File: src/rtl/qspi_flash_sequencer.sv
// qspi_flash_sequencer
//
// Serves 32-bit reads from a memory-mapped QSPI flash to two requesters.
// p0 is the instruction fetch port and p1 is the data port. Each read
// uses three Wishbone accesses to the SPI controller register file:
//   1. Write the flash address register (0x04).
//   2. Write the command/configuration register (0x00). The slave holds
//      back its ack until the flash transfer has finished.
//   3. Read the data register (0x08).
// The word from the data register is byte-swapped and returned on the
// owner's dat_o, along with a one-cycle ack_o.
//
// Ports
//   clk_i, rst_ni            clock; asynchronous active-low reset
//   pN_req_i / pN_addr_i     read request and flash byte address; the
//                            request is held until the matching ack
//   pN_ack_o / pN_err_o      one-cycle completion pulse; err_o marks a
//                            timeout
//   pN_dat_o                 read word; zero whenever ack is low
//   wbm_*                    Wishbone master to the SPI controller
//   busy_o                   high while a read is in flight
module qspi_flash_sequencer #(
    parameter logic [7:0]  READ_CMD  = 8'h6B,
    parameter logic [4:0]  DUMMY_CYC = 5'd8,
    parameter logic [5:0]  PRESCALE  = 6'd3,
    parameter logic [15:0] TIMEOUT   = 16'd4096
) (
    input  logic        clk_i,
    input  logic        rst_ni,
    input  logic        p0_req_i,
    input  logic [23:0] p0_addr_i,
    output logic        p0_ack_o,
    output logic        p0_err_o,
    output logic [31:0] p0_dat_o,
    input  logic        p1_req_i,
    input  logic [23:0] p1_addr_i,
    output logic        p1_ack_o,
    output logic        p1_err_o,
    output logic [31:0] p1_dat_o,
    output logic [7:0]  wbm_adr_o,
    output logic [31:0] wbm_dat_o,
    output logic        wbm_we_o,
    output logic [3:0]  wbm_sel_o,
    output logic        wbm_stb_o,
    output logic        wbm_cyc_o,
    input  logic        wbm_ack_i,
    input  logic [31:0] wbm_dat_i,
    output logic        busy_o
);

    localparam logic [2:0] IDLE   = 3'd0;
    localparam logic [2:0] WR_ADR = 3'd1;
    localparam logic [2:0] WR_CCR = 3'd2;
    localparam logic [2:0] RD_DAT = 3'd3;
    localparam logic [2:0] RESP   = 3'd4;

    localparam logic [7:0] REG_CCR = 8'h00;
    localparam logic [7:0] REG_AR  = 8'h04;
    localparam logic [7:0] REG_DR  = 8'h08;

    // Command/configuration word: 4-line data, 1-line instruction, 1-line
    // address, 24-bit address size, plus the dummy cycles and prescaler.
    localparam logic [31:0] CCR_WORD = {1'b0, PRESCALE, 9'd3, DUMMY_CYC,
                                        1'b0, 2'b11, READ_CMD};

    // The flash returns bytes in ascending address order, but the data
    // register packs the first byte in the top lane. Swap the bytes back
    // so the lowest address sits in bits [7:0].
    function automatic logic [31:0] byte_swap(input logic [31:0] w);
        return {w[7:0], w[15:8], w[23:16], w[31:24]};
    endfunction

    logic [2:0]  state_q, state_d;
    logic        gap_q, gap_d;       // one idle bus cycle before a new access
    logic        owner_q, owner_d;   // 0 = p0, 1 = p1
    logic        last_q, last_d;     // last port served, used for round-robin
    logic        err_q, err_d;
    logic [23:0] addr_q, addr_d;     // word-aligned byte address
    logic [31:0] data_q, data_d;
    logic [15:0] wait_q, wait_d;

    logic in_bus;
    logic timed_out;
    logic stb;
    logic bus_ack;
    logic grant;
    logic resp;

    assign in_bus    = (state_q == WR_ADR) || (state_q == WR_CCR) ||
                       (state_q == RD_DAT);
    assign timed_out = (wait_q == TIMEOUT);
    // The strobe drops for the gap cycle and once the wait budget runs out.
    assign stb       = in_bus && !gap_q && !timed_out;
    // An ack is accepted only while the strobe is high.
    assign bus_ack   = stb && wbm_ack_i;
    // If both ports request, the port that was not served last wins.
    // Otherwise the only requester wins.
    assign grant     = (p0_req_i && p1_req_i) ? ~last_q : p1_req_i;

    always_comb begin
        state_d = state_q;
        gap_d   = 1'b0;
        owner_d = owner_q;
        last_d  = last_q;
        err_d   = err_q;
        addr_d  = addr_q;
        data_d  = data_q;
        case (state_q)
            IDLE: begin
                if (p0_req_i || p1_req_i) begin
                    owner_d = grant;
                    addr_d  = (grant ? p1_addr_i : p0_addr_i) & 24'hFFFFFC;
                    err_d   = 1'b0;
                    data_d  = 32'h0;
                    state_d = WR_ADR;
                end
            end
            WR_ADR: begin
                if (timed_out) begin
                    err_d   = 1'b1;
                    data_d  = 32'h0;
                    state_d = RESP;
                end else if (bus_ack) begin
                    gap_d   = 1'b1;
                    state_d = WR_CCR;
                end
            end
            WR_CCR: begin
                if (timed_out) begin
                    err_d   = 1'b1;
                    data_d  = 32'h0;
                    state_d = RESP;
                end else if (bus_ack) begin
                    gap_d   = 1'b1;
                    state_d = RD_DAT;
                end
            end
            RD_DAT: begin
                if (timed_out) begin
                    err_d   = 1'b1;
                    data_d  = 32'h0;
                    state_d = RESP;
                end else if (bus_ack) begin
                    data_d  = byte_swap(wbm_dat_i);
                    state_d = RESP;
                end
            end
            RESP: begin
                last_d  = owner_q;
                state_d = IDLE;
            end
            default: state_d = IDLE;
        endcase
    end

    // The wait counter restarts at each state entry. It counts only the
    // strobed cycles in which the slave has not answered.
    always_comb begin
        wait_d = wait_q;
        if (state_d != state_q) begin
            wait_d = 16'h0;
        end else if (stb && !wbm_ack_i) begin
            wait_d = wait_q + 16'h1;
        end
    end

    always_ff @(posedge clk_i or negedge rst_ni) begin
        if (!rst_ni) begin
            state_q <= IDLE;
            gap_q   <= 1'b0;
            owner_q <= 1'b0;
            last_q  <= 1'b1;
            err_q   <= 1'b0;
            addr_q  <= 24'h0;
            data_q  <= 32'h0;
            wait_q  <= 16'h0;
        end else begin
            state_q <= state_d;
            gap_q   <= gap_d;
            owner_q <= owner_d;
            last_q  <= last_d;
            err_q   <= err_d;
            addr_q  <= addr_d;
            data_q  <= data_d;
            wait_q  <= wait_d;
        end
    end

    always_comb begin
        wbm_adr_o = 8'h00;
        wbm_dat_o = 32'h0;
        case (state_q)
            WR_ADR: begin
                wbm_adr_o = REG_AR;
                wbm_dat_o = {8'h00, addr_q};
            end
            WR_CCR: begin
                wbm_adr_o = REG_CCR;
                wbm_dat_o = CCR_WORD;
            end
            RD_DAT: wbm_adr_o = REG_DR;
            default: begin
                wbm_adr_o = 8'h00;
                wbm_dat_o = 32'h0;
            end
        endcase
    end

    assign wbm_we_o  = (state_q == WR_ADR) || (state_q == WR_CCR);
    assign wbm_sel_o = in_bus ? 4'hF : 4'h0;
    assign wbm_stb_o = stb;
    assign wbm_cyc_o = stb;

    assign resp     = (state_q == RESP);
    assign p0_ack_o = resp && !owner_q;
    assign p1_ack_o = resp && owner_q;
    assign p0_err_o = p0_ack_o && err_q;
    assign p1_err_o = p1_ack_o && err_q;
    assign p0_dat_o = p0_ack_o ? data_q : 32'h0;
    assign p1_dat_o = p1_ack_o ? data_q : 32'h0;
    assign busy_o   = (state_q != IDLE);

endmodule
File: config.mk
export PLATFORM = ihp-sg13g2
export DESIGN_NAME = qspi_flash_sequencer
export DESIGN_NICKNAME = d
export VERILOG_FILES = /design/src/rtl/qspi_flash_sequencer.sv
export SDC_FILE = /design/constraint.sdc
export NUM_CORES = 1
export LEC_CHECK = 0
export ABC_CLOCK_PERIOD_IN_PS = 1530
export BUFFER_PORTS_ARGS = -buffer_cell sg13g2_buf_2
export CAP_MARGIN = 10
export CORE_MARGIN = 17
export CORE_UTILIZATION = 45
export DETAILED_ROUTE_END_ITERATION = 8
export PLACE_DENSITY = 0.86
export SYNTH_ARGS = -nofsm -noshare
export SYNTH_HDL_FRONTEND = slang
export SYNTH_SLANG_ARGS = --single-unit
export TNS_END_PERCENT = 1
File: constraint.sdc
create_clock -name clk_i -period 1.53 [get_ports clk_i]
set_clock_uncertainty 0.2 [all_clocks]
set_input_delay 0.153 -clock clk_i [delete_from_list [all_inputs] [get_ports clk_i]]
set_output_delay 0.153 -clock clk_i [all_outputs]
set_load 0.01 [all_outputs]
==> impl_metrics.ini, run 1 <==
[hold_path]
hold_path_end = addr_q[6]$_DFFE_PN0P_
hold_path_depth = 6
min_from = p1_req_i
hold_class = in -> reg

[yosys]
yosys_most_used_dff = dfrbpq_1
yosys_warnings = 1
synth.area.top_cells = dfrbpq_1 (47%), and2_1 (15%), mux2_1 (7.3%)
yosysTopAreaCell = dfrbpq_1
synth_common_cells = and2_1 (134), dfrbpq_1 (77), buf_1 (43), nand2_1 (34), mux2_1 (32)
syn_area_per_cell_um2 = 16.0
ys_seq_area_frac = 0.471
synth_cell_type_count = 28
synth_most_common_cell = and2_1
syn_area_um2 = 8010
ys_ff_latch = 77
yosys.area.top_type_share = 0.471
syn_inst = 500

[global_route]
grtUsageTotal = 0.112
grt_pass1_vias = 4738
gr-total-overflow = 0
grt_start_max_net_pins = 17
antenna_found_initial = 0
grt_first_pass_wirelength_mm = 35.1

[pwr]
power_density_nw_per_um2 = 696
p_seq_frac = 0.455
switchingPower_mw = 2.26
p_leak_nw = 442
comb_power_share = 0.390
ir_drop_mv = 7.05
power_mw = 8.38
p_sw_frac = 0.270
clkPwrFrac = 0.155
p_int_mw = 6.12

[cells_and_area]
n_fill_cell = 719
antenna_cells = 0
stdcell_count = 832
drive_gt1_frac = 0.325
fin_nets = 916
multiInputGateArea_um2 = 3630
syn_to_final_growth_pct = 50.5
seqCellArea_um2 = 3780

[critical_path]
critPathCaptureType = primary output
cp_max_fo = 3
worstPathArrival_ps = 1280
worstPathCellList = nor4_2, buf_1, nand2_2, o21ai_1, buf_2, inv_4, buf_8
rr_worst_depth = 10
reg2reg_to = data_q[31]$_DFFE_PN0P_
slowest_delay_ps = 190
timing.rr.start = wait_q[8]$_DFFE_PN0P_
slowest_stage = dfrbpq_2
cp.required_ps = 1180
startpoint_type = flip-flop
crit_type = reg -> out
r2r_setup_slack_ps = -80

[timing]
fin_crit_ps = 1630
finalWorstSetupSlack_ps = -103
drv_slew = 0
relSlewSlack = 0.899
worst-slew-pin-transition_ps = 252
timing.final.crit_share = 1.07
setup_violations = 59
finalHoldViolations = 0
drv_fanout = 1
max_freq_mhz = 612
rsz0062_at_grt = yes

[drt]
routed_via_density = 5.63
drt-total-wl_mm = 23.4
drc_errors = 0
drtIter0Drc = 256
drtAntennaViolNets = 0
first_pass_iters = 4
vias = 4680
wl_per_cell_um = 28.2

[clock_network]
clkSinkCount = 77
clock_path_buffers = 2
insertion_delay_ps = 330
cts_tree = done
htree_levels = 4
cts_inserted_buffers = 17
clk_pin_slew_ps = 30
cts-root-buf = buf_4

[status]
status = finished with violations
violations = fanout limit, setup timing

[placed_design]
io_buffers = 184
placed_cells = 721
hpwlAfterDp_mm = 15.9
gp_congestion = 0.628

[die]
ioPinCount = 201
placementRows = 34
die_y_um = 167
taps = 0
die_x_um = 167
core_area_um2 = 17100
initial_core_util = 0.469
die_area_um2 = 28000

[run]
maxCapViolCount = 0
through the flow:
stage | utilization | area [um^2] | setup TNS [ps] | setup slack [ps] | hold WS [ps]
5_1_grt | 0.705 | 12000 | -13470 | -199 | 57.0
4_1_cts | 0.699 | 11900 | -3750 | -91.1 | 50.3
3_3_place_gp | 0.579 | 9900 | 0 | 38.5 | 71.1
3_5_place_dp | 0.579 | 9900 | -327 | -38.7 | 76.1
6_report | 0.705 | 12000 | -2920 | -103 | 79.2
2_1_floorplan | - | 8090 | 0 | 110 | 50.0
cells by family after synthesis:
kind of cell	after synthesis	share of synthesized area
other cells	1	0.000906
mux	32	0.0725
flops	77	0.471
xor+xnor	17	0.0308
compound gates	67	0.0809
buf+inv	72	0.0841
simple gates	234	0.260
worst max-delay path by stage:
stage | from | end | slack, ps | cells past startpoint
after floorplan | wait_q[8]$_DFFE_PN0P_ | data_q[0]$_DFFE_PN0P_ | 110 | 8
after detailed placement | wait_q[2]$_DFFE_PN0P_ | data_q[15]$_DFFE_PN0P_ | -40 | 8
after CTS | wait_q[1]$_DFFE_PN0P_ | wbm_cyc_o | -90 | 6
after global placement | wait_q[2]$_DFFE_PN0P_ | data_q[14]$_DFFE_PN0P_ | 40 | 8
after global routing | wait_q[9]$_DFFE_PN0P_ | wbm_cyc_o | -200 | 7
final | wait_q[8]$_DFFE_PN0P_ | wbm_cyc_o | -100 | 7
cell usage in the layout, fill, tap and decap left out, types with 2 or more instances in the layout:
cell,count
a21o_1,10
a21oi_1,25
a22oi_1,2
and2_1,134
buf_1,54
buf_2,200
buf_4,7
buf_8,37
dfrbpq_1,71
dfrbpq_2,6
dlygate4sd3_1,78
inv_1,15
mux2_1,32
nand2_1,31
nand2_2,3
nand2b_1,2
nand3_1,3
nand4_1,2
nor2_1,24
nor2_2,6
nor2b_1,3
nor3_1,11
nor4_1,3
nor4_2,6
o21ai_1,29
or2_1,2
tielo,12
xnor2_1,17
per-layer routing:
layer	routed length [um]	vias up	GRT usage
Metal1	-	2312	-
Metal2	11500	2132	0.274
Metal3	10100	228	0.166
Metal4	1870	8	0.0214
Metal5	26	-	0
power by group through the flow:
stage | logic [mW] | clock network [mW] | registers, mW
4_1_cts | 3.07 | 1.33 | 3.81
5_1_grt | 3.50 | 1.41 | 3.87
6_report | 3.27 | 1.30 | 3.81
2_1_floorplan | 1.95 | 0 | 3.71
3_5_place_dp | 2.66 | 0 | 3.82
3_3_place_gp | 2.58 | 0 | 3.79
what timing repair did:
action,in CTS,in global routing
resized for setup,51,18
hold buffers,78,0
setup buffers,11,3
gates cloned,0,0
pin swaps,22,10
endpoints found under the hold margin,71,0
setup endpoints to repair,130,148
registers in the layout, summed over array words and instances, names as in the netlist:
name,cells
data_q,32
addr_q,22
wait_q,16
state_q,3
err_q,1
gap_q,1
last_q,1
owner_q,1
final cells by class:
type | count | area share
inverters | 14 | 0.00693
clock buffers | 17 | 0.0325
tie cells | 12 | 0.00723
multi-input cells | 350 | 0.301
flip-flops and latches | 77 | 0.314
clock inverters | 3 | 0.00136
repair buffers | 359 | 0.337
critical path, delay by kind of cell (launching register included):
| kind | cells | cell delay (ps) |
|---|---|---|
| DFF | 1 | 190 |
| buffers and inverters | 4 | 370 |
| AOI/OAI and AO/OA | 1 | 150 |
| and+or+nand+nor | 2 | 240 |
No activity file was read; power rests on OpenSTA's default activity.
==> inputs of run 2 (changes only) <==
- CORE_ASPECT_RATIO: default -> 0.9
- SLEW_MARGIN: default -> 20
==> run 2 against run 1 <==
Net effect:
- the flow still finishes with violations (fanout limit, setup timing)
- sequential share of layout area shrank 1.0 points
- die area is essentially flat
- global-route usage is 0.35 points lower
- non-clock buffer count grew 4
- final cell count increased by 0.48%
- critical endpoint is now data_q[0]$_DFFE_PN0P_
- largest cell class unchanged
==> impl_metrics.ini, run 2 (synthesis results as in run 1) <==
[drt]
routed_via_density = 5.68
drtIter0Drc = 362
wl_per_cell_um = 27.4
drc_errors = 0
vias = 4747
drt-total-wl_mm = 22.9
drtAntennaViolNets = 0
first_pass_iters = 4

[status]
status = finished with violations
violations = fanout limit, setup timing

[global_route]
grt_start_max_net_pins = 17
gr-total-overflow = 0
grt_first_pass_wirelength_mm = 34.3
antenna_found_initial = 0
grt_pass1_vias = 4654
grtUsageTotal = 0.108

[timing]
fin_crit_ps = 1620
finalWorstSetupSlack_ps = -91.1
relSlewSlack = 0.905
drv_fanout = 1
finalHoldViolations = 0
fin_tns_setup_ps = -2760
rsz0062_at_grt = yes
timing.final.crit_share = 1.06
drv_slew = 0
max_freq_mhz = 617
setup_violations = 52
worst-slew-pin-transition_ps = 237

[placed_design]
io_buffers = 184
gp_congestion = 0.587
hpwlAfterDp_mm = 15.9

[clock_network]
cts_tree = done
cts-root-buf = buf_8
clkSinkCount = 77
clk_pin_slew_ps = 30
insertion_delay_ps = 290
cts_inserted_buffers = 17
htree_levels = 4
clock_path_buffers = 2

[die]
placementRows = 32
die_area_um2 = 28000
die_y_um = 161
die_x_um = 175
initial_core_util = 0.472
taps = 0
core_area_um2 = 17000
ioPinCount = 201

[cells_and_area]
fin_nets = 920
drive_gt1_frac = 0.323
antenna_cells = 0
n_fill_cell = 695
reg.largest.list = data_q: 32 flops, addr_q: 22 flops, wait_q: 16 flops
most-common-layout-cells = buf_2 (203), and2_1 (134), dlygate4sd3_1 (77), dfrbpq_1 (72), buf_1 (55)
largest_reg_flops = 32
utilization = 0.735
final_common_cell = buf_2
largest_register = data_q
syn_to_final_growth_pct = 55.5

[hold_path]
hold_class = in -> reg
hold_path_end = gap_q$_DFF_PN0_
hold_path_depth = 3
min_from = wbm_ack_i

[critical_path]
worstPathArrival_ps = 1590
crit_type = reg -> reg
startpoint_type = flip-flop
critPathCaptureType = flip-flop
rr_worst_depth = 8
r2r_setup_slack_ps = -90
cp.required_ps = 1500
cp_max_fo = 7
reg2reg_to = data_q[0]$_DFFE_PN0P_
timing.rr.start = wait_q[8]$_DFFE_PN0P_

[run]
maxCapViolCount = 0

[pwr]
p_leak_nw = 417
power_density_nw_per_um2 = 748
ir_drop_mv = 9.18
power_mw = 9.31
## run 2: how the worst max path moves through the flow
stage                                from                endpoint  slack [ps]  depth (start not counted)
floorplan           wait_q[8]$_DFFE_PN0P_   data_q[0]$_DFFE_PN0P_         110                          8
global placement    wait_q[1]$_DFFE_PN0P_  data_q[18]$_DFFE_PN0P_          50                          8
detailed placement  wait_q[1]$_DFFE_PN0P_  data_q[19]$_DFFE_PN0P_          20                          8
CTS                  state_q[0]$_DFF_PN0_            p1_dat_o[31]         -20                          5
global route        wait_q[2]$_DFFE_PN0P_   data_q[1]$_DFFE_PN0P_        -160                          8
finish              wait_q[8]$_DFFE_PN0P_   data_q[0]$_DFFE_PN0P_         -90                          8
## run 2: through the flow
stage | std cells | hold slack (ps) | area (um^2) | worst slack, ps
after global routing | 836 | 27.4 | 12500 | -159
after floorplan | 511 | 50.0 | 8090 | 110
after detailed placement | 724 | 75.1 | 9960 | 16.5
after CTS | 832 | 4.28 | 12200 | -21.4
final | 836 | 29.3 | 12500 | -91.1
after global placement | 724 | 71.1 | 9960 | 49.5
## run 2: cell type report
cell class / instances / area, um^2 / area share
inverters: 14 / 83.5 / 0.00670
flip-flops and latches: 77 / 3780 / 0.304
clock buffers: 17 / 749 / 0.0602
tie cells: 12 / 87.1 / 0.00699
multi-input cells: 350 / 3600 / 0.289
repair buffers: 363 / 4140 / 0.332
clock inverters: 3 / 16.3 / 0.00131
## run 2: power by group
group | switching [mW] | internal (mW)
sequential | 0.239 | 3.55
clock | 0.647 | 1.57
combinational | 1.53 | 1.77
## run 2: what timing repair did
item,in CTS,in global routing
resized for setup,30,31
endpoints found under the hold margin,55,0
pin swaps,8,18
hold buffers,77,0
setup buffers,11,4
endpoints found under the setup margin,96,143
## run 2: critical path, stage by stage (launching register included)
cell and delay, ps:
dfrbpq_1 180, nor4_2 210, nand3_1 160, nor2_2 140, a22oi_1 130, a21o_1 150, buf_8 100, buf_4 90
mux2_1 140
## run 2: layer usage
metal	routed length, um	part of all wire	GRT usage
Metal5	0	0	0
Metal2	12800	0.56	0.304
Metal3	8470	0.37	0.142
Metal4	1610	0.070	0.00840
==> inputs of run 3 (changes only) <==
==> constraint.sdc (replaced) <==
create_clock -name clk_i -period 1.53 [get_ports clk_i]
set_clock_uncertainty 0.2 [all_clocks]
set_input_delay 0.2295 -clock clk_i [delete_from_list [all_inputs] [get_ports clk_i]]
set_output_delay 0.2295 -clock clk_i [all_outputs]
set_load 0.01 [all_outputs]
==> run 3 against run 2 <==
Net effect:
- the run still ends with fanout limit, setup timing unresolved
- global-route usage is essentially flat
- cell area down 0.57%
- setup slack got worse by 32 ps
- non-clock buffer count is 11 lower
- core utilization down 0.42 points
- critical path depth decreased by 1
- clock power about the same
- wire length grew 0.54%
- hold slack got worse by 17 ps
- critical endpoint is now p1_dat_o[30]
==> impl_metrics.ini, run 3 (synthesis results as in run 1) <==
[status]
status = finished with violations
violations = fanout limit, setup timing

[timing]
rsz0062_at_grt = yes
timing.final.crit_share = 1.08
worst-slew-pin-transition_ps = 259
finalWorstSetupSlack_ps = -123
finalHoldViolations = 0
relSlewSlack = 0.897
fin_crit_ps = 1650
drv_fanout = 1
hold-worst-slack_ps = 12.3
max_freq_mhz = 605
setup_violations = 97
drv_slew = 0

[global_route]
grtUsageTotal = 0.108
gr-total-overflow = 0
grt_first_pass_wirelength_mm = 34.1
antenna_found_initial = 0
grt_pass1_vias = 4662
grt_start_max_net_pins = 17

[cells_and_area]
seqCellArea_um2 = 3780
largest_register = data_q
fin_nets = 909
drive_gt1_frac = 0.332
largest_reg_flops = 32
final_common_cell = buf_2
multiInputGateArea_um2 = 3650
utilization = 0.730
syn_to_final_growth_pct = 54.7
reg.largest.list = data_q: 32 flops, addr_q: 22 flops, wait_q: 16 flops
most-common-layout-cells = buf_2 (200), and2_1 (134), dfrbpq_1 (70), dlygate4sd3_1 (69), buf_1 (55)
n_fill_cell = 667
antenna_cells = 0

[critical_path]
slowest_stage = dfrbpq_2
slowest_delay_ps = 200
worst-path-stages = 7
cp_num_buf_inv = 4
worstPathCellList = nor2_2, and3_1, buf_8, buf_8, buf_16, and2_1, buf_2
critPathCaptureType = primary output
cp_max_fo = 8
worstPathArrival_ps = 1220
startpoint_type = flip-flop
rr_worst_depth = 8
cp_top_family = simple AND/OR/NAND/NOR gates
cp.required_ps = 1100
crit_type = reg -> out
crit_path_frequent_cell = buf_8

[clock_network]
cts_tree = done
clock_path_buffers = 2
clkSinkCount = 77
cts-root-buf = buf_8
clk_pin_slew_ps = 30
insertion_delay_ps = 290
htree_levels = 4
cts_inserted_buffers = 17

[drt]
drtIter0Drc = 388
drc_errors = 0
routed_via_density = 5.62
drtAntennaViolNets = 0
vias = 4635
wl_per_cell_um = 27.9
first_pass_iters = 5
drt-total-wl_mm = 23.0

[die]
die_x_um = 175
die_y_um = 161
core_area_um2 = 17000
taps = 0
initial_core_util = 0.472
ioPinCount = 201
placementRows = 32
die_area_um2 = 28000

[hold_path]
hold_path_depth = 3
hold_class = in -> reg

[run]
maxCapViolCount = 0

[placed_design]
hpwlAfterDp_mm = 15.8
io_buffers = 184
gp_congestion = 0.586

[pwr]
ir_drop_mv = 8.47
p_leak_nw = 426
power_density_nw_per_um2 = 761
run 3: cell count changes in the layout (fill, tap and decap cells not counted), moves of 2 or more:
cell | previous run | this run
dfrbpq_2 | 5 | 7
nor4_2 | 4 | 7
dlygate4sd3_1 | 77 | 69
buf_2 | 203 | 200
nor2_1 | 25 | 21
dfrbpq_1 | 72 | 70
buf_4 | 7 | 3
buf_8 | 20 | 24
nor2_2 | 5 | 9
nor4_1 | 5 | 2
run 3: area by class of cell:
class	count	area share
tie cells	12	0.00703
clock inverters	3	0.00132
inverters	14	0.00674
multi-input cells	350	0.294
repair buffers	352	0.324
flip-flops and latches	77	0.306
clock buffers	17	0.0605
run 3: path summary, 6_finish.rpt:
path | endpoint | slack [ps] | from
max in group asynchronous | data_q[12]$_DFFE_PN0P_ | 330 | rst_ni
hold reg to reg | addr_q[13]$_DFFE_PN0P_ | 80 | addr_q[13]$_DFFE_PN0P_
hold / removal | data_q[19]$_DFFE_PN0P_ | 10 | wbm_dat_i[11]
setup / recovery | p1_dat_o[30] | -120 | state_q[0]$_DFF_PN0_
setup reg to reg | data_q[24]$_DFFE_PN0P_ | -60 | wait_q[8]$_DFFE_PN0P_
min in group asynchronous | addr_q[3]$_DFFE_PN0P_ | 330 | rst_ni
run 3: report_power, final:
part / switching (mW) / internal, mW / total [mW]
Sequential: 0.250 / 3.55 / 3.80
Clock: 0.653 / 1.57 / 2.22
Combinational: 1.57 / 1.83 / 3.40
Total: 2.47 / 6.95 / 9.43
run 3: per-layer routing:
metal | GRT usage | up-vias | routed length (um)
Metal4 | 0.00452 | 0 | 1280
Metal1 | - | 2315 | -
Metal2 | 0.307 | 2110 | 13300
Metal3 | 0.141 | 210 | 8470
Metal5 | 0 | - | 0
run 3: worst register-to-register path: cells and delay by family, from the launching register on:
family,cells,stage delay (ps)
buffers and inverters,2,190
muxes,1,140
DFF,1,190
AOI/OAI and AO/OA,2,270
and+or+nand+nor,3,490
run 3: timing repair:
action / 4_1_cts / 5_1_grt
setup endpoints to repair: 117 / 153
endpoints found under the hold margin: 47 / 1
pin swaps: 8 / 10
hold buffers: 68 / 1
gates resized for setup: 31 / 46
setup buffers: 10 / 6
run 3: per-stage QoR:
| stage | total power, mW | instance area, um^2 | setup slack (ps) | cells | TNS (ps) |
|---|---|---|---|---|---|
| 5_1_grt | 9.84 | 12400 | -210 | 825 | -15660 |
| 3_5_place_dp | 6.55 | 9930 | -6.97 | 720 | -20.0 |
| 2_1_floorplan | 5.65 | 8090 | 110 | 511 | 0 |
| 4_1_cts | 9.03 | 12000 | -76.5 | 818 | -3860 |
| 6_report | 9.43 | 12400 | -123 | 825 | -5120 |
| 3_3_place_gp | 6.42 | 9920 | 18.5 | 719 | 0 |
